$ cat config.mk
export PLATFORM = ihp-sg13g2
export DESIGN_NAME = serial_alu_flat
export DESIGN_NICKNAME = d
export VERILOG_FILES = /design/src/rtl/alu_pkg.sv /design/src/rtl/serial_alu_if.sv /design/src/rtl/alu_slice.sv /design/src/rtl/serial_alu.sv /design/src/flat_wrapper.sv
export SDC_FILE = /design/constraint.sdc
export NUM_CORES = 1
export LEC_CHECK = 0
export BUFFER_PORTS_ARGS = -buffer_cell sg13g2_buf_2
export CORE_UTILIZATION = 48
export CTS_BUF_LIST = sg13g2_buf_8
export DETAILED_ROUTE_END_ITERATION = 6
export MAX_ROUTING_LAYER = Metal4
export PLACE_DENSITY = 0.69
export SLEW_MARGIN = 20
export SYNTH_ARGS = -nofsm -noshare
export SYNTH_HDL_FRONTEND = slang
export SYNTH_SLANG_ARGS = --single-unit
$ cat constraint.sdc
create_clock -name clk -period 6.6 [get_ports clk]
set_input_delay 1.32 -clock clk [delete_from_list [all_inputs] [get_ports clk]]
set_output_delay 1.32 -clock clk [all_outputs]
set_load 0.1 [all_outputs]
$ cat src/rtl/alu_pkg.sv
`default_nettype none
// +------------------------------------------------------------------+
// | alu_pkg : op encodings, FSM states and helpers for serial_alu    |
// | Rev 1.0 : initial release                                        |
// +------------------------------------------------------------------+
package alu_pkg;

  localparam logic [2:0] OP_AND  = 3'b000;
  localparam logic [2:0] OP_OR   = 3'b001;
  localparam logic [2:0] OP_ADD  = 3'b010;
  localparam logic [2:0] OP_SLT  = 3'b111;
  localparam logic [2:0] OP_ANDN = 3'b100;
  localparam logic [2:0] OP_ORN  = 3'b101;
  localparam logic [2:0] OP_SUB  = 3'b110;

  typedef enum logic [1:0] {
    IDLE = 2'd0,
    RUN  = 2'd1,
    DONE = 2'd2
  } state_e;

  // SLT compares by subtraction regardless of op[2].
  function automatic logic binv_eff(input logic [2:0] op);
    return op[2] | (op[1:0] == 2'b11);
  endfunction

endpackage
`default_nettype wire

$ cat src/rtl/serial_alu_if.sv
`default_nettype none
// +------------------------------------------------------------------+
// | serial_alu_if : operand/result valid-ready bundle for serial_alu |
// | Rev 1.0 : initial release                                        |
// +------------------------------------------------------------------+
interface serial_alu_if #(
  parameter int WIDTH = 32
);
  logic             in_valid;
  logic             in_ready;
  logic [WIDTH-1:0] a;
  logic [WIDTH-1:0] b;
  logic [2:0]       op;
  logic             out_valid;
  logic             out_ready;
  logic [WIDTH-1:0] result;
  logic             zero;
  logic             overflow;
  logic             cout;

  modport master (
    output in_valid, a, b, op, out_ready,
    input  in_ready, out_valid, result, zero, overflow, cout
  );

  modport slave (
    input  in_valid, a, b, op, out_ready,
    output in_ready, out_valid, result, zero, overflow, cout
  );
endinterface
`default_nettype wire

$ cat src/rtl/alu_slice.sv
`default_nettype none
// +------------------------------------------------------------------+
// | alu_slice : combinational SLICE-bit AND/OR/ADD slice, lookahead  |
// | Rev 1.0 : initial release                                        |
// +------------------------------------------------------------------+
module alu_slice #(
  parameter int SLICE = 4
) (
  input  logic [SLICE-1:0] a_i,
  input  logic [SLICE-1:0] b_i,
  input  logic             cin_i,
  input  logic             binv_i,
  input  logic [1:0]       opsel_i,
  output logic [SLICE-1:0] res_o,
  output logic             cout_o,
  output logic             c_msb_in_o,
  output logic             g_o,
  output logic             p_o
);

  logic [SLICE-1:0] w_bb;
  logic [SLICE-1:0] w_g;
  logic [SLICE-1:0] w_p;
  logic [SLICE:0]   w_c;
  logic [SLICE-1:0] w_sum;
  logic             w_cnext;
  logic             w_pall;
  logic             w_ggrp;

  assign w_bb = b_i ^ {SLICE{binv_i}};
  assign w_g  = a_i & w_bb;
  assign w_p  = a_i | w_bb;

  // Each carry is a flat sum of products over the lower bits, not a ripple.
  always_comb begin
    w_c     = '0;
    w_cnext = 1'b0;
    w_pall  = 1'b1;
    w_ggrp  = 1'b0;
    w_c[0]  = cin_i;
    for (int i = 0; i < SLICE; i++) begin
      w_cnext = 1'b0;
      w_pall  = 1'b1;
      for (int j = i; j >= 0; j--) begin
        w_cnext = w_cnext | (w_g[j] & w_pall);
        w_pall  = w_pall & w_p[j];
      end
      if (i == SLICE - 1) begin
        w_ggrp = w_cnext;
      end
      w_c[i+1] = w_cnext | (w_pall & cin_i);
    end
  end

  assign w_sum = a_i ^ w_bb ^ w_c[SLICE-1:0];

  always_comb begin
    res_o = '0;
    case (opsel_i)
      2'b00:   res_o = w_g;
      2'b01:   res_o = w_p;
      2'b10:   res_o = w_sum;
      default: res_o = '0;
    endcase
  end

  assign cout_o     = w_c[SLICE];
  assign c_msb_in_o = w_c[SLICE-1];
  assign g_o        = w_ggrp;
  assign p_o        = &w_p;

endmodule
`default_nettype wire

$ cat src/rtl/serial_alu.sv
`default_nettype none
// +------------------------------------------------------------------+
// | serial_alu : multi-cycle WIDTH-bit ALU, one SLICE per clock      |
// | Rev 1.0 : initial release                                        |
// +------------------------------------------------------------------+
module serial_alu
  import alu_pkg::*;
#(
  parameter int WIDTH = 32,
  parameter int SLICE = 4
) (
  input  logic        clk,
  input  logic        rst,
  serial_alu_if.slave bus
);

  localparam int NS = WIDTH / SLICE;
  localparam int CW = (NS > 1) ? $clog2(NS) : 1;

  state_e           state_q;
  logic [CW-1:0]    cnt_q;
  logic             carry_q;
  logic             binv_q;
  logic [1:0]       opsel_q;
  logic [WIDTH-1:0] a_q;
  logic [WIDTH-1:0] b_q;
  logic [WIDTH-1:0] result_q;
  logic             zero_q;
  logic             ovf_q;
  logic             cout_q;
  logic             in_ready_q;
  logic             out_valid_q;

  logic [SLICE-1:0] w_slice_res;
  logic             w_slice_cout;
  logic             w_slice_cmsb;
  logic             w_slice_g;
  logic             w_slice_p;
  logic [WIDTH-1:0] w_full;
  logic [WIDTH-1:0] result_d;
  logic             carry_d;
  logic             ovf_d;
  logic             set_d;
  logic             last_d;

  alu_slice #(.SLICE(SLICE)) u_slice (
    .a_i        (a_q[SLICE-1:0]),
    .b_i        (b_q[SLICE-1:0]),
    .cin_i      (carry_q),
    .binv_i     (binv_q),
    .opsel_i    (opsel_q),
    .res_o      (w_slice_res),
    .cout_o     (w_slice_cout),
    .c_msb_in_o (w_slice_cmsb),
    .g_o        (w_slice_g),
    .p_o        (w_slice_p)
  );

  // Earlier slices collect here so the visible result only changes on the last slice.
  generate
    if (NS == 1) begin : g_single
      assign w_full = w_slice_res;
    end else begin : g_multi
      logic [WIDTH-SLICE-1:0] acc_q;
      assign w_full = {w_slice_res, acc_q};
      always_ff @(posedge clk or posedge rst) begin
        if (rst) begin
          acc_q <= '0;
        end else if (state_q == RUN) begin
          acc_q <= w_full[WIDTH-1:SLICE];
        end
      end
    end
  endgenerate

  assign carry_d = w_slice_g | (w_slice_p & carry_q);
  assign last_d  = (cnt_q == CW'(NS - 1));
  assign ovf_d   = w_slice_cmsb ^ w_slice_cout;
  assign set_d   = (a_q[SLICE-1] ^ b_q[SLICE-1] ^ binv_q ^ w_slice_cmsb) ^ ovf_d;

  always_comb begin
    result_d = w_full;
    if (opsel_q == 2'b11) begin
      result_d[0] = set_d;
    end
  end

  always_ff @(posedge clk or posedge rst) begin
    if (rst) begin
      state_q     <= IDLE;
      cnt_q       <= '0;
      carry_q     <= 1'b0;
      binv_q      <= 1'b0;
      opsel_q     <= 2'b00;
      a_q         <= '0;
      b_q         <= '0;
      result_q    <= '0;
      zero_q      <= 1'b0;
      ovf_q       <= 1'b0;
      cout_q      <= 1'b0;
      in_ready_q  <= 1'b1;
      out_valid_q <= 1'b0;
    end else begin
      case (state_q)
        IDLE: begin
          if (bus.in_valid && in_ready_q) begin
            a_q        <= bus.a;
            b_q        <= bus.b;
            opsel_q    <= bus.op[1:0];
            binv_q     <= binv_eff(bus.op);
            carry_q    <= binv_eff(bus.op);
            cnt_q      <= '0;
            in_ready_q <= 1'b0;
            state_q    <= RUN;
          end
        end
        RUN: begin
          a_q     <= a_q >> SLICE;
          b_q     <= b_q >> SLICE;
          carry_q <= carry_d;
          cnt_q   <= cnt_q + CW'(1);
          if (last_d) begin
            result_q    <= result_d;
            zero_q      <= (result_d == '0);
            ovf_q       <= (opsel_q == 2'b10) ? ovf_d : 1'b0;
            cout_q      <= (opsel_q == 2'b10) ? w_slice_cout : 1'b0;
            out_valid_q <= 1'b1;
            state_q     <= DONE;
          end
        end
        DONE: begin
          if (bus.out_ready) begin
            out_valid_q <= 1'b0;
            in_ready_q  <= 1'b1;
            state_q     <= IDLE;
          end
        end
        default: begin
          state_q <= IDLE;
        end
      endcase
    end
  end

  assign bus.in_ready  = in_ready_q;
  assign bus.out_valid = out_valid_q;
  assign bus.result    = result_q;
  assign bus.zero      = zero_q;
  assign bus.overflow  = ovf_q;
  assign bus.cout      = cout_q;

endmodule
`default_nettype wire

$ cat src/flat_wrapper.sv
// flat-port wrapper written by rule: the top's interface ports become plain ports
module serial_alu_flat import alu_pkg::*;
#(
  parameter int WIDTH = 32,
  parameter int SLICE = 4
)
  (clk, rst, bus_in_valid, bus_a, bus_b, bus_op, bus_out_ready, bus_in_ready, bus_out_valid, bus_result, bus_zero, bus_overflow, bus_cout);
  serial_alu_if #(.WIDTH(WIDTH)) bus_i ();
  input  logic clk;
  input  logic rst;
  input wire logic [$bits(bus_i.in_valid)-1:0] bus_in_valid;
  input wire logic [$bits(bus_i.a)-1:0] bus_a;
  input wire logic [$bits(bus_i.b)-1:0] bus_b;
  input wire logic [$bits(bus_i.op)-1:0] bus_op;
  input wire logic [$bits(bus_i.out_ready)-1:0] bus_out_ready;
  output wire logic [$bits(bus_i.in_ready)-1:0] bus_in_ready;
  output wire logic [$bits(bus_i.out_valid)-1:0] bus_out_valid;
  output wire logic [$bits(bus_i.result)-1:0] bus_result;
  output wire logic [$bits(bus_i.zero)-1:0] bus_zero;
  output wire logic [$bits(bus_i.overflow)-1:0] bus_overflow;
  output wire logic [$bits(bus_i.cout)-1:0] bus_cout;
  assign bus_i.in_valid = bus_in_valid;
  assign bus_i.a = bus_a;
  assign bus_i.b = bus_b;
  assign bus_i.op = bus_op;
  assign bus_i.out_ready = bus_out_ready;
  assign bus_in_ready = bus_i.in_ready;
  assign bus_out_valid = bus_i.out_valid;
  assign bus_result = bus_i.result;
  assign bus_zero = bus_i.zero;
  assign bus_overflow = bus_i.overflow;
  assign bus_cout = bus_i.cout;
  serial_alu #(.WIDTH(WIDTH), .SLICE(SLICE)) u_core (.clk(clk), .rst(rst), .bus(bus_i));
endmodule
$ cat ihp-sg13g2_excerpts/config.mk
# Some lines of ihp-sg13g2/config.mk
# The design's config.mk overrides what is set with ?=.
export DONT_USE_CELLS += \
sg13g2_lgcp_1 \
sg13g2_sighold \
sg13g2_slgcp_1 \
sg13g2_dfrbp_2
export CORE_MARGIN ?= 17.5
export PLACE_DENSITY ?= 0.65
export MIN_ROUTING_LAYER    ?= Metal2
export MAX_ROUTING_LAYER    ?= Metal5
$ cat ihp-sg13g2_excerpts/tech.lef
# Some lines of ihp-sg13g2/lef/sg13g2_tech.lef
LAYER Metal1
  TYPE ROUTING ;
  DIRECTION HORIZONTAL ;
  PITCH 0.42 ;
  WIDTH 0.16 ;
END Metal1
LAYER Metal2
  TYPE ROUTING ;
  DIRECTION VERTICAL ;
  PITCH 0.48 ;
  WIDTH 0.20 ;
END Metal2
LAYER Metal3
  TYPE ROUTING ;
  DIRECTION HORIZONTAL ;
  PITCH 0.42 ;
  WIDTH 0.20 ;
END Metal3
LAYER Metal4
  TYPE ROUTING ;
  DIRECTION VERTICAL ;
  PITCH 0.48 ;
  WIDTH 0.20 ;
END Metal4
LAYER Metal5
  TYPE ROUTING ;
  DIRECTION HORIZONTAL ;
  PITCH 0.42 ;
  WIDTH 0.20 ;
END Metal5
# Some lines of ihp-sg13g2/lef/sg13g2_stdcell.lef
SITE CoreSite
  CLASS CORE ;
  SIZE 0.48 BY 3.78 ;
END CoreSite
$ cat ihp-sg13g2_excerpts/setRC.tcl
# Some lines of ihp-sg13g2/setRC.tcl
# Resistance in kohm and capacitance in pF, per um of wire. Final timing uses extracted values instead.
set_layer_rc -layer Metal2 -resistance 2.53519E-03 -capacitance 1.69121E-04
set_layer_rc -layer Metal3 -resistance 1.54329E-03 -capacitance 1.82832E-04
set_layer_rc -layer Metal4 -resistance 6.31424E-04 -capacitance 1.66454E-04
set_layer_rc -layer Metal5 -resistance 6.84051E-04 -capacitance 8.57431E-05
set_wire_rc -signal -resistance 2.07259E-03 -capacitance 1.73072E-04
set_wire_rc -clock -resistance 2.48603E-03 -capacitance 1.44812E-04
$ cat ihp-sg13g2_excerpts/cells.lib
/* Excerpt of the cell library that the flow read, with its values unchanged. It holds, for a
   selection of cell families, the type with the most instances after synthesis of run 1. It also
   covers part of the worst setup path after synthesis of run 1. Some of that path's arcs have their
   delay table, in full. Of an arc's conditions, only those that set its delay on the path are kept.
   Further tables are examples, with their first few index points only. Everything else is left out.
   */
/* ihp-sg13g2/lib/sg13g2_stdcell_typ_1p20V_25C.lib */
library (sg13g2_stdcell_typ_1p20V_25C) {
  delay_model : table_lookup;
  capacitive_load_unit (1,pf);
  leakage_power_unit : "1pW";
  time_unit : "1ns";
  voltage_unit : "1V";
  nom_temperature : 25;
  nom_voltage : 1.2;
  operating_conditions (sg13g2_stdcell_typ_1p20V_25C) {
    process : 1;
    temperature : 25;
    voltage : 1.2;
  }
  power_lut_template (POWER_7x7ds1) {
    variable_1 : input_transition_time;
    variable_2 : total_output_net_capacitance;
  }
  lu_table_template (TIMING_DELAY_7x7ds1) {
    variable_1 : input_net_transition;
    variable_2 : total_output_net_capacitance;
  }
  power_lut_template (passive_POWER_7x1ds1) {
    variable_1 : input_transition_time;
  }
  cell (sg13g2_a21oi_1) {
    area : 9.072;
    cell_leakage_power : 114.477;
    pin (Y) {
      direction : "output";
      function : "!((A1*A2)+B1)";
      timing () {
        related_pin : "B1";
        timing_sense : negative_unate;
        timing_type : combinational;
        when : "(A1 * !A2)";
        cell_fall (TIMING_DELAY_7x7ds1) {
          index_1 ("0.0186, 0.0966, 0.174, 0.3294, 0.6408, 1.263, 2.5074");
          index_2 ("0.001, 0.0234, 0.039, 0.0648, 0.108, 0.18, 0.3");
          values ( \
            "0.0222611, 0.0743531, 0.10908, 0.166455, 0.262454, 0.422416, 0.68893", \
            "0.0440485, 0.120523, 0.158282, 0.216673, 0.31273, 0.47274, 0.739557", \
            "0.0556424, 0.155019, 0.199287, 0.263072, 0.361697, 0.521813, 0.78804", \
            "0.0705636, 0.206756, 0.263456, 0.340963, 0.451861, 0.618426, 0.885465", \
            "0.0902977, 0.282609, 0.35997, 0.462048, 0.600134, 0.793414, 1.07854", \
            "0.11463, 0.387467, 0.498386, 0.638619, 0.826027, 1.07259, 1.41312", \
            "0.142128, 0.521548, 0.682962, 0.887897, 1.14802, 1.48885, 1.93339" \
          );
        }
      }
    }
    pin (A1) {
      direction : "input";
      capacitance : 0.00301392;
      rise_capacitance : 0.00298592;
      fall_capacitance : 0.00304192;
    }
    pin (A2) {
      direction : "input";
      capacitance : 0.00304949;
      rise_capacitance : 0.00309582;
      fall_capacitance : 0.00300316;
    }
    pin (B1) {
      direction : "input";
      capacitance : 0.00287829;
      rise_capacitance : 0.0029488;
      fall_capacitance : 0.00280779;
    }
  }
  cell (sg13g2_and2_1) {
    area : 9.072;
    pin (X) {
      direction : "output";
      function : "(A*B)";
      timing () {
        related_pin : "B";
        timing_sense : positive_unate;
        timing_type : combinational;
        cell_rise (TIMING_DELAY_7x7ds1) {
          index_1 ("0.0186, 0.0966, 0.174, 0.3294, 0.6408, 1.263, 2.5074");
          index_2 ("0.001, 0.0234, 0.039, 0.0648, 0.108, 0.18, 0.3");
          values ( \
            "0.0708644, 0.139707, 0.183297, 0.254913, 0.374553, 0.573992, 0.906072", \
            "0.101782, 0.171414, 0.21506, 0.286705, 0.406499, 0.60576, 0.938076", \
            "0.12286, 0.19369, 0.237393, 0.309169, 0.428788, 0.628273, 0.960245", \
            "0.153264, 0.226618, 0.270243, 0.341977, 0.461873, 0.661303, 0.993491", \
            "0.194895, 0.275986, 0.319144, 0.390797, 0.510158, 0.709518, 1.04161", \
            "0.249501, 0.343695, 0.388548, 0.460117, 0.57928, 0.778562, 1.11102", \
            "0.321032, 0.436225, 0.485923, 0.559083, 0.679413, 0.879465, 1.2122" \
          );
        }
      }
    }
    pin (A) {
      direction : "input";
      capacitance : 0.00254256;
      rise_capacitance : 0.00254437;
      fall_capacitance : 0.00254074;
    }
    pin (B) {
      direction : "input";
      capacitance : 0.00253612;
      rise_capacitance : 0.0025895;
      fall_capacitance : 0.00248274;
    }
  }
  cell (sg13g2_buf_1) {
    area : 7.2576;
    pin (X) {
      direction : "output";
      function : "A";
      timing () {
        related_pin : "A";
        timing_sense : positive_unate;
        timing_type : combinational;
        cell_rise (TIMING_DELAY_7x7ds1) {
          index_1 ("0.0186, 0.0966, 0.174, 0.3294, 0.6408, 1.263, 2.5074");
          index_2 ("0.001, 0.0234, 0.039, 0.0648, 0.108, 0.18, 0.3");
          values ( \
            "0.0497009, 0.115315, 0.158891, 0.230819, 0.350969, 0.551218, 0.884669", \
            "0.0829743, 0.149228, 0.192875, 0.26469, 0.385024, 0.585176, 0.91895", \
            "0.103788, 0.170779, 0.214343, 0.286279, 0.406452, 0.606907, 0.940268", \
            "0.132908, 0.202704, 0.246186, 0.317797, 0.437829, 0.63809, 0.971759", \
            "0.172056, 0.249008, 0.292117, 0.363637, 0.483223, 0.683356, 1.01661", \
            "0.224761, 0.315172, 0.358203, 0.429152, 0.5489, 0.747993, 1.08054", \
            "0.295565, 0.406667, 0.45348, 0.525325, 0.64542, 0.845755, 1.1786" \
          );
        }
      }
    }
    pin (A) {
      direction : "input";
      capacitance : 0.00226339;
      rise_capacitance : 0.00229273;
      fall_capacitance : 0.00223405;
    }
  }
  cell (sg13g2_dfrbpq_1) {
    area : 48.9888;
    cell_leakage_power : 510.516;
    pin (Q) {
      direction : "output";
      function : "IQ";
    }
    pin (CLK) {
      direction : "input";
      capacitance : 0.00276968;
      rise_capacitance : 0.00296935;
      fall_capacitance : 0.00253673;
      internal_power () {
        rise_power (passive_POWER_7x1ds1) {
          index_1 ("0.0186, 0.0966");
          values ( \
            "0.0110468, 0.0106605" \
          );
        }
      }
    }
    pin (D) {
      direction : "input";
      capacitance : 0.00141962;
      rise_capacitance : 0.00140953;
      fall_capacitance : 0.00142972;
    }
    pin (RESET_B) {
      direction : "input";
      capacitance : 0.00508666;
      rise_capacitance : 0.00509659;
      fall_capacitance : 0.00507838;
    }
    ff (IQ,IQN) {
      clear : "RESET_B'";
      clocked_on : "CLK";
      next_state : "D";
    }
  }
  cell (sg13g2_nand2_1) {
    area : 7.2576;
    cell_leakage_power : 81.2456;
    pin (Y) {
      direction : "output";
      function : "!(A*B)";
    }
    pin (A) {
      direction : "input";
      capacitance : 0.00288593;
      rise_capacitance : 0.00292764;
      fall_capacitance : 0.00284422;
    }
    pin (B) {
      direction : "input";
      capacitance : 0.00297812;
      rise_capacitance : 0.00309603;
      fall_capacitance : 0.0028602;
    }
  }
  cell (sg13g2_o21ai_1) {
    area : 9.072;
    cell_leakage_power : 126.64;
    pin (Y) {
      direction : "output";
      function : "!((A1+A2)*B1)";
      internal_power () {
        related_pin : "B1";
        rise_power (POWER_7x7ds1) {
          index_1 ("0.0186, 0.0966");
          index_2 ("0.001, 0.0234");
          values ( \
            "0.00172614, 0.00224959", \
            "0.00156982, 0.00200902" \
          );
        }
      }
    }
    pin (A1) {
      direction : "input";
      capacitance : 0.00337155;
      rise_capacitance : 0.00346418;
      fall_capacitance : 0.00327892;
    }
    pin (A2) {
      direction : "input";
      capacitance : 0.0033406;
      rise_capacitance : 0.00352754;
      fall_capacitance : 0.00315366;
    }
    pin (B1) {
      direction : "input";
      capacitance : 0.00320963;
      rise_capacitance : 0.00329962;
      fall_capacitance : 0.00311964;
    }
  }
}
# Use of the excerpt's cells after synthesis of run 1
# synth_cell_usage
cell_type,n,total_area_um2
dfrbpq_1,138,6760.5
o21ai_1,84,762.0
nand2_1,83,602.4
a21oi_1,72,653.2
and2_1,59,535.2
buf_1,40,290.3
types not in the excerpt (27),165,2320.5
total,641,11924.2

# Worst setup path after synthesis of run 1, arc by arc
# OpenSTA, ideal clock, no wires.
# synth_path_start
kind,input-to-reg
input_arrival_ns,1.3200
# synth_path_arcs
cell_type,arc,edges,input_transition_ns,load_cap_pF,arc_delay_ns
and2_1,A to X,rise to rise,0.0000,0.0023,0.0626
buf_1,A to X,rise to rise,0.0249,0.0115,0.0831
buf_1,A to X,rise to rise,0.0565,0.0256,0.1379
buf_1,A to X,rise to rise,0.1127,0.0259,0.1607
and2_1,B to X,rise to rise,0.1142,0.0030,0.1126
a21oi_1,B1 to Y,rise to fall,0.0284,0.0032,0.0303
o21ai_1,A2 to Y,fall to rise,0.0522,0.0014,0.0741
# synth_capture
arrival_time_ns,1.9813
t_required_ns,6.4717
slack_ns,4.4903

==> results of run 1 <==
## state kept, by name (all words and copies together), names as in the netlist
register              count
u_core.bus.in_ready       1
u_core.bus.out_valid      1
u_core.bus.overflow       1
u_core.g_multi.acc_q     28
u_core.b_q               32
u_core.state_q            2
u_core.a_q               32
u_core.binv_q             1
u_core.carry_q            1
u_core.bus.zero           1
u_core.cnt_q              3
u_core.bus.result        32
u_core.opsel_q            2
u_core.bus.cout           1
## layout by cell type (no fill, tap or decap)
master | synthesis | routed
inv_8 | 1 | 1
or4_1 | 1 | 1
nor2b_1 | 3 | 3
and2_2 | 1 | 1
nand3_1 | 14 | 14
nor3_1 | 8 | 8
a221oi_1 | 5 | 5
nand2_1 | 83 | 83
nand3b_1 | 3 | 3
nand4_1 | 2 | 2
a21o_1 | 6 | 6
and3_1 | 2 | 2
and3_2 | 1 | 1
or3_1 | 1 | 1
inv_1 | 8 | 18
xnor2_1 | 4 | 4
a22oi_1 | 2 | 2
dfrbpq_1 | 138 | 138
nor2_1 | 15 | 15
nor4_1 | 9 | 9
and2_1 | 59 | 59
mux2_1 | 57 | 57
buf_8 | 1 | 49
a21oi_2 | 1 | 1
xor2_1 | 7 | 7
o21ai_1 | 84 | 84
buf_2 | 1 | 107
nand2b_1 | 3 | 3
a21oi_1 | 72 | 72
or2_2 | 1 | 1
buf_1 | 40 | 78
## critical path, stage by stage
cell   delay, ns
buf_2       0.06
inv_1       0.15
buf_1       0.22
buf_1       0.20
buf_1       0.23
buf_1       0.20
## layout make-up
class | instances | area, sq um | area share [%]
Sequential cell | 138 | 6760 | 47.92
Multi-Input combinational cell | 444 | 4540 | 32.18
Timing Repair Buffer | 185 | 1537 | 10.89
Clock buffer | 49 | 1156 | 8.192
Inverter | 9 | 61.69 | 0.4372
Clock inverter | 10 | 54.43 | 0.3858
## layer usage
metal   track usage (%)  wire length [um]  up-vias
Metal1                -                 -     2694
Metal4          0.06009               429        0
Metal5                -                 0        -
Metal2            20.05             11570     2315
Metal3            13.17              9993       76
## path summary, 6_finish.rpt
kind / start / end / slack (ns) / cells past startpoint
max: rst / u_core.a_q[4] / 4.36 / 6
min in group asynchronous: rst / u_core.bus.result[17] / 1.38 / 2
min: u_core.b_q[8] / u_core.b_q[4] / 0.28 / 2
max in group clk: bus_in_valid / u_core.b_q[17] / 4.39 / 8
max reg2reg: u_core.state_q[0] / u_core.bus.result[8] / 4.70 / 7
min reg2reg: u_core.b_q[8] / u_core.b_q[4] / 0.28 / 2
## power breakdown
group | switching, uW | total [uW] | internal [uW]
clock network | 268 | 816 | 546
logic | 583 | 878 | 295
registers | 140 | 1710 | 1570
total | 991 | 3400 | 2410
## logic make-up after synthesis
group,Yosys count,share of synthesized area [%]
compound gates,170,13.42
xor+xnor,11,1.339
buf+inv,59,5.234
flops,138,56.70
mux,57,8.673
simple gates,206,14.64
## per-stage QoR
stage	instance area (sq um)	util (%)	power (uW)	worst slack [ns]	hold slack, ns
finish	14110	58.00	3401	4.363	0.2821
global route	14110	58.00	3554	4.271	0.2906
CTS	14110	58.00	3418	4.346	0.2819
detailed placement	12900	53.02	2596	4.032	0.2716
global placement	12900	53.02	2569	4.095	0.2704
floorplan	11920	-	2411	2.716	0.2626
==> flow_metrics.tcl, run 1 <==
set metrics [dict create \
    outcome "finished, violations left" \
    violations "max-fanout violations" \
    syn_avg_cell_area_sq_um 18.60 \
    cts_root_buffer "buf_8" \
    finalSetupViolations 0 \
    gr-total-overflow 0 \
    die_area_sq_mm 0.03710 \
    crit_arrival_ns 2.38 \
    hold_class "reg2reg" \
    synth_nets 712 \
    max_slew_margin_pct 83.62 \
    fillers 1260 \
    nets 898 \
    synth_commonest_cells "dfrbpq_1 (138), o21ai_1 (84), nand2_1 (83)" \
    required_ns 6.74 \
    io_buffers 107 \
    drv_fanout 1 \
    synthCells 641 \
    dp.cells 776 \
    worstSetupPathType "in2async" \
    clk_path_buf_depth 3 \
    vdd_drop_max_uv 3088 \
    n_tap_cell 0 \
    grt_max_degree 17 \
    path_clk_slew_ns 0.02 \
    hpwlAfterDp_um 16790 \
    area_growth_pct 18.32 \
    rsz0062_at_grt "false" \
    pin_count 108 \
    yosysMostFrequentCell "dfrbpq_1" \
    finalClockSkew_ns 0.005480 \
    cts_sinks 138 \
    gp_congestion 0.6724 \
    grt_pass1_vias 5398 \
    start_util_pct 49.02 \
    placementRows 41 \
    vias 5085 \
    cts_resized 0 \
    postRouteAntennaNets 0 \
    start_kind "primary input" \
    layout_worst_path_cycle_share_pct 33.89 \
    die_x_um 192.6 \
    postCtsSetupBuffers 0 \
    synth_warnings 1 \
    final_hold_viol_count 0 \
    layoutNonFillerInstCount 835 \
    power.density_mw_per_mm2 241.1 \
    synth_top_area_share_pct 56.70 \
    finalMaxSlewViolations 0 \
    routedWlPerCell_um 26.34 \
    p_leak_uw 0.7358 \
    cap_violations 0 \
    fin_tns_setup_ns 0 \
    cts_hold_buf 0 \
    yosysTopAreaCell "dfrbpq_1" \
    dr.pass1.iters 4 \
    cts-buffers-inserted 49 \
    cts-htree-levels 5 \
    drt_iter0_drc 300 \
    grt_pass1_wl_um 35210 \
    tightest_slew_ns 0.4106 \
    dieHeight_um 192.6 \
    synth_seq_cells 138 \
    antennaDiodeCount 0 \
    synth_area_leaders "dfrbpq_1 (57%), mux2_1 (8.7%), o21ai_1 (6.4%)" \
    synth_flop_cell "dfrbpq_1" \
    fin_crit_ns 2.237 \
    clock_latency_ns 0.30 \
    track_usage_pct 11.27 \
    synth_area_sq_mm 0.01192 \
    totalWireLength_um 21990 \
    vias_per_cell 6.090 \
    cts_tree "done" \
    drc 0 \
    fmax_mhz 447.1 \
    core-area_sq_mm 0.02433 \
    crit_path_end_kind "asynchronous set/reset pin" \
    ys_seq_area_share_pct 56.70 \
    netlist-cell-type-count 33 \
    drive_gt1_share_pct 19.28 \
    crit_path_max_fanout 8 \
    antenna_found_initial 0 \
]
(Power assumes the default switching activity.)
==> run 2: changes to the inputs <==
--- a/config.mk
+++ b/config.mk
@@ -10,7 +10,7 @@
 export CTS_BUF_LIST = sg13g2_buf_8
 export DETAILED_ROUTE_END_ITERATION = 6
 export MAX_ROUTING_LAYER = Metal4
-export PLACE_DENSITY = 0.69
+export PLACE_DENSITY = 0.72
 export SLEW_MARGIN = 20
 export SYNTH_ARGS = -nofsm -noshare
 export SYNTH_HDL_FRONTEND = slang
==> constraint.sdc (replaced) <==
create_clock -name clk -period 1.9 [get_ports clk]
set_input_delay 0.38 -clock clk [delete_from_list [all_inputs] [get_ports clk]]
set_output_delay 0.38 -clock clk [all_outputs]
set_load 0.1 [all_outputs]
==> flow_metrics.tcl, run 2 (synthesis results as in run 1) <==
set metrics [dict create \
    cts-htree-levels 5 \
    design_area_sq_mm 0.01421 \
    violations "max-fanout violations" \
    internal_power_uw 8383 \
    drive_gt1_share_pct 19.72 \
    slowest_stage "dfrbpq_1" \
    n_tap_cell 0 \
    cts_resized 0 \
    crit_chain "xor2_1 -> a221oi_1 -> o21ai_1 -> mux2_1 -> a221oi_1 -> nand4_1 -> o21ai_1" \
    finalClockSkew_ns 0.007676 \
    grt_pass1_wl_um 35860 \
    fin_crit_ns 1.612 \
    groute.layer.metal2.usage_pct 20.32 \
    pin_count 108 \
    antenna_found_initial 0 \
    critPathTopFamily "compound AO/OA/AOI/OAI gates" \
    clock_latency_ns 0.30 \
    final_hold_viol_count 0 \
    dieHeight_um 192.6 \
    tightest_slew_ns 0.3765 \
    cts_tree "done" \
    max_slew_margin_pct 84.98 \
    postCtsSetupBuffers 0 \
    power_switching_share_pct 29.32 \
    fmax_mhz 620.4 \
    totalWireLength_um 22870 \
    cts_hold_buf 0 \
    max_stage_delay_ns 0.29 \
    crit_arrival_ns 1.78 \
    reg2reg_depth 7 \
    netSwitchingPower_uw 3479 \
    grt_pass1_vias 5536 \
    cts_sinks 138 \
    grt_max_degree 17 \
    start_kind "flop" \
    fin_tns_setup_ns 0 \
    drv_fanout 1 \
    area_growth_pct 19.14 \
    crit_path_end_kind "flop" \
    startpoint "u_core.b_q[1]" \
    antennaDiodeCount 0 \
    drc 0 \
    path_depth 7 \
    rsz0062_at_grt "false" \
    core-area_sq_mm 0.02433 \
    clkPwrFrac_pct 23.8 \
    start_util_pct 49.02 \
    cts-buffers-inserted 49 \
    layout_worst_path_cycle_share_pct 84.84 \
    final_common_cell "dfrbpq_1" \
    routedWlPerCell_um 27.01 \
    power.density_mw_per_mm2 835.0 \
    crit_path_max_fanout 8 \
    cap_violations 0 \
    cp_num_buf_inv 0 \
    required_ns 2.07 \
    layout_common_cells "dfrbpq_1 (138), buf_2 (112), buf_1 (85)" \
    io_buffers 107 \
    p_leak_uw 0.7268 \
    cts_root_buffer "buf_8" \
    vdd_drop_max_uv 6713 \
    drt_iter0_drc 263 \
    seqPwrFrac_pct 50.2 \
    dr.pass1.iters 4 \
    place_area_sq_mm 0.01300 \
    endpoint "u_core.bus.zero" \
    gr-total-overflow 0 \
    grt_use_metal3_pct 13.54 \
    finalSetupViolations 0 \
    path_clk_slew_ns 0.03 \
    reg2reg_from "u_core.b_q[1]" \
    die_area_sq_mm 0.03710 \
    clk_path_buf_depth 3 \
    fillers 1284 \
    hold_class "in2reg" \
    grtUsagemetal4_pct 0.04807 \
    finalMaxSlewViolations 0 \
    postRouteAntennaNets 0 \
    placementRows 41 \
    grt_busiest_layer "Metal2" \
    hpwlAfterDp_um 17500 \
    die_x_um 192.6 \
    outcome "finished, violations left" \
    worstSetupPathType "reg2reg" \
    vias_per_cell 6.207 \
    vias 5257 \
    nets 910 \
    combPwrFrac_pct 26.0 \
    rr_endpoint "u_core.bus.zero" \
    track_usage_pct 11.49 \
    rrSetupSlack_ns 0.29 \
    gp_congestion 0.6778 \
]
[run 2: cell count changes in the layout (fill, tap and decap cells not counted)]
cell	previous run	this run
buf_1	78	85
buf_2	107	112
inv_1	18	17
inv_2	0	1
[run 2: how the worst min path moves through the flow]
stage,from,to,slack [ns],cells after the start
after CTS,bus_a[30],u_core.a_q[30],0.24,3
after global routing,bus_op[1],u_core.opsel_q[1],0.24,3
after detailed placement,u_core.a_q[13],u_core.a_q[9],0.27,2
after global placement,u_core.a_q[23],u_core.a_q[19],0.27,2
after floorplan,u_core.a_q[28],u_core.a_q[24],0.26,2
final,bus_out_ready,u_core.state_q[1],0.25,2
[run 2: layer usage]
metal / vias up / wire length (um)
Metal5: - / 0
Metal4: 0 / 635
Metal3: 118 / 10190
Metal2: 2408 / 12050
Metal1: 2731 / -
[run 2: power by group through the flow]
stage / sequential, uW / combinational [uW] / clock (uW)
global route: 6050 / 3300 / 2990
detailed placement: 5990 / 3060 / 0
finish: 5950 / 3090 / 2830
global placement: 5950 / 2970 / 0
floorplan: 6770 / 1580 / 0
CTS: 5960 / 3090 / 2860
[run 2: per-stage QoR]
step	setup slack (ns)	hold WS [ns]	power, uW	cells	utilization [%]
final	0.2881	0.2480	11860	847	58.40
after global routing	0.1751	0.2392	12340	847	58.40
after CTS	0.3111	0.2361	11900	847	58.40
after detailed placement	0.3285	0.2738	9045	788	53.43
after global placement	0.3879	0.2689	8924	788	53.43
after floorplan	0.1080	0.2626	8356	641	-
[run 2: final cells by class]
cell class | count | area (sq um) | share of cell area [%]
Clock buffer | 49 | 1156 | 8.135
Clock inverter | 10 | 54.43 | 0.3831
Inverter | 9 | 63.50 | 0.4470
Multi-Input combinational cell | 444 | 4540 | 31.95
Sequential cell | 138 | 6760 | 47.59
Timing Repair Buffer | 197 | 1633 | 11.49
==> run 3: changes to the inputs <==
--- a/config.mk
+++ b/config.mk
@@ -5,6 +5,7 @@
 export SDC_FILE = /design/constraint.sdc
 export NUM_CORES = 1
 export LEC_CHECK = 0
+export ABC_AREA = 1
 export BUFFER_PORTS_ARGS = -buffer_cell sg13g2_buf_2
 export CORE_UTILIZATION = 48
 export CTS_BUF_LIST = sg13g2_buf_8
==> constraint.sdc (replaced) <==
create_clock -name clk -period 1.4 [get_ports clk]
set_input_delay 0.28 -clock clk [delete_from_list [all_inputs] [get_ports clk]]
set_output_delay 0.28 -clock clk [all_outputs]
set_load 0.1 [all_outputs]
==> flow_metrics.tcl, run 3 <==
set metrics [dict create \
    outcome "finished, violations left" \
    violations "max-fanout violations" \
    grt_pass1_wl_um 35290 \
    area_growth_pct 22.44 \
    hold_class "in2reg" \
    netlist-cell-type-count 28 \
    synthCells 664 \
    metal3WireLength_um 9299 \
    nets 944 \
    rrSetupSlack_ns 0.11 \
    cts_tree "done" \
    rsz0062_at_grt "false" \
    io_buffers 107 \
    cts-htree-levels 5 \
    dieHeight_um 188.9 \
    max_slew_margin_pct 88.89 \
    gr-total-overflow 0 \
    wl_metal2_um 12090 \
    slowest_stage "dfrbpq_1" \
    place_worst_setup_slack_ns 0.09383 \
    start_util_pct 48.95 \
    cts_hold_buf 0 \
    placementRows 40 \
    synth_nets 735 \
    fmax_mhz 777.1 \
    vdd_drop_max_uv 14560 \
    crit_top_cell "nand2_2" \
    p_leak_uw 0.6730 \
    finalClockSkew_ns 0.008672 \
    pin_count 108 \
    path_clk_slew_ns 0.02 \
    grt_max_degree 17 \
    track_usage_pct 11.77 \
    die_x_um 188.9 \
    critPathTopFamily "simple AND/OR/NAND/NOR gates" \
    clock_latency_ns 0.31 \
    highest_layer "Metal4" \
    dr.pass1.iters 5 \
    synth_warnings 1 \
    cp_num_buf_inv 2 \
    hpwlAfterDp_um 17020 \
    routedWlPerCell_um 25.07 \
    ys_seq_area_share_pct 59.47 \
    fillers 1227 \
    n_tap_cell 0 \
    synth_commonest_cells "dfrbpq_1 (138), inv_1 (91), nand2_1 (81)" \
    fin_tns_setup_ns 0 \
    drc 0 \
    wl_metal4_um 700 \
    synth_area_sq_mm 0.01137 \
    layout_setup_ws_ns 0.1131 \
    cap_violations 0 \
    core-area_sq_mm 0.02322 \
    synth_top_area_share_pct 59.47 \
    hold_path_end "u_core.b_q[28]" \
    drv_fanout 1 \
    design_area_sq_mm 0.01392 \
    place_area_sq_mm 0.01269 \
    crit_path_max_fanout 6 \
    start_kind "flop" \
    cts_sinks 138 \
    worstSetupPathType "reg2reg" \
    drive_gt1_share_pct 22.36 \
    reg2reg_from "u_core.binv_q" \
    hold_depth 3 \
    die_area_sq_mm 0.03568 \
    required_ns 1.58 \
    yosysMostFrequentCell "dfrbpq_1" \
    crit_path_end_kind "flop" \
    crit_arrival_ns 1.47 \
    syn_avg_cell_area_sq_um 17.12 \
    fin_crit_ns 1.287 \
    totalWireLength_um 22090 \
    yosysTopAreaCell "dfrbpq_1" \
    worstHoldStart "bus_b[28]" \
    gp_congestion 0.6775 \
    tightest_slew_ns 0.2785 \
    final_hold_viol_count 0 \
    path_depth 12 \
    layout_worst_path_cycle_share_pct 91.92 \
    rr_endpoint "u_core.bus.zero" \
    synth_seq_cells 138 \
    holdWs_ns 0.1410 \
    crit_chain "inv_4 -> nand2_2 -> nand3_1 -> buf_1 -> nand3_1 -> nand3b_1 -> nor2b_1 -> nor2b_2 -> nand2_2 -> nor2_2 -> nand2_2 -> nand2_2" \
    antenna_found_initial 0 \
    drt_iter0_drc 272 \
    vias 5254 \
    reg2reg_depth 12 \
    grt_pass1_vias 5433 \
    finalSetupViolations 0 \
    antennaDiodeCount 0 \
    power.density_mw_per_mm2 1334 \
    synth_flop_cell "dfrbpq_1" \
    max_stage_delay_ns 0.28 \
    synth_area_leaders "dfrbpq_1 (59%), o21ai_1 (6.1%), nand2_1 (5.2%)" \
    postRouteAntennaNets 0 \
    vias_per_cell 5.964 \
    finalMaxSlewViolations 0 \
    clk_path_buf_depth 3 \
    layout_common_cells "dfrbpq_1 (138), buf_2 (116), inv_1 (100)" \
    dp.cells 820 \
    final_common_cell "dfrbpq_1" \
    layoutNonFillerInstCount 881 \
    cts-buffers-inserted 49 \
    cts_root_buffer "buf_8" \
]
## run 3: cell types whose count changed after synthesis, sizes merged, moves of 14 or more
cell | before | now
inv | 9 | 92
and2 | 60 | 0
mux2 | 57 | 5
a21oi | 73 | 33
nor3 | 8 | 44
a221oi | 5 | 40
nor2 | 15 | 45
nand2b | 3 | 17
## run 3: what timing repair did
item,4_1_cts,5_1_grt
setup endpoints to repair,0,7
resized for setup,0,3
setup buffers,0,2
## run 3: cell type report
type                            instances  area, sq um  share of cell area (%)
Clock buffer                           49         1156                   8.304
Clock inverter                         10        54.43                  0.3911
Inverter                               92        511.7                   3.676
Multi-Input combinational cell        391         3703                   26.61
Sequential cell                       138         6760                   48.57
Timing Repair Buffer                  201         1733                   12.45
## run 3: routing by layer
metal / up-vias / global-route usage [%]
Metal2: 2348 / 22.20
Metal4: 0 / 0.1749
Metal5: - / -
Metal3: 135 / 12.68
Metal1: 2771 / -
## run 3: kinds of logic after synthesis
group                  Yosys count  synth area share, %
AO/OA/AOI/OAI                  151                14.03
XOR/XNOR                         5               0.6385
buffers and inverters          135                7.949
flip-flops                     138                59.47
multiplexers                     5               0.7981
AND/OR/NAND/NOR                230                17.11
## run 3: worst min-delay path: stages
cell and delay, ns:
buf_2 0.06, nand2_1 0.03, o21ai_1 0.04
## run 3: power by group
group	internal, uW	switching (uW)
Combinational	1930	4400
Sequential	7860	532
Clock	2580	1270
Total	12400	6200
## run 3: worst max path at each step
stage	startpoint	to	slack (ns)
finish	u_core.binv_q	u_core.bus.zero	0.11
global route	u_core.state_q[0]	u_core.a_q[2]	0.006
detailed placement	bus_in_valid	u_core.b_q[8]	0.09
global placement	bus_in_valid	u_core.b_q[6]	0.14
CTS	u_core.state_q[0]	u_core.g_multi.acc_q[20]	0.08
floorplan	u_core.bus.in_ready	u_core.a_q[16]	0.13
## run 3: through the flow
stage / utilization (%) / total power [uW]
after floorplan: - / 13160
after global routing: 59.93 / 19520
final: 59.93 / 18570
after global placement: 54.63 / 14490
after CTS: 59.84 / 18600
after detailed placement: 54.63 / 14710
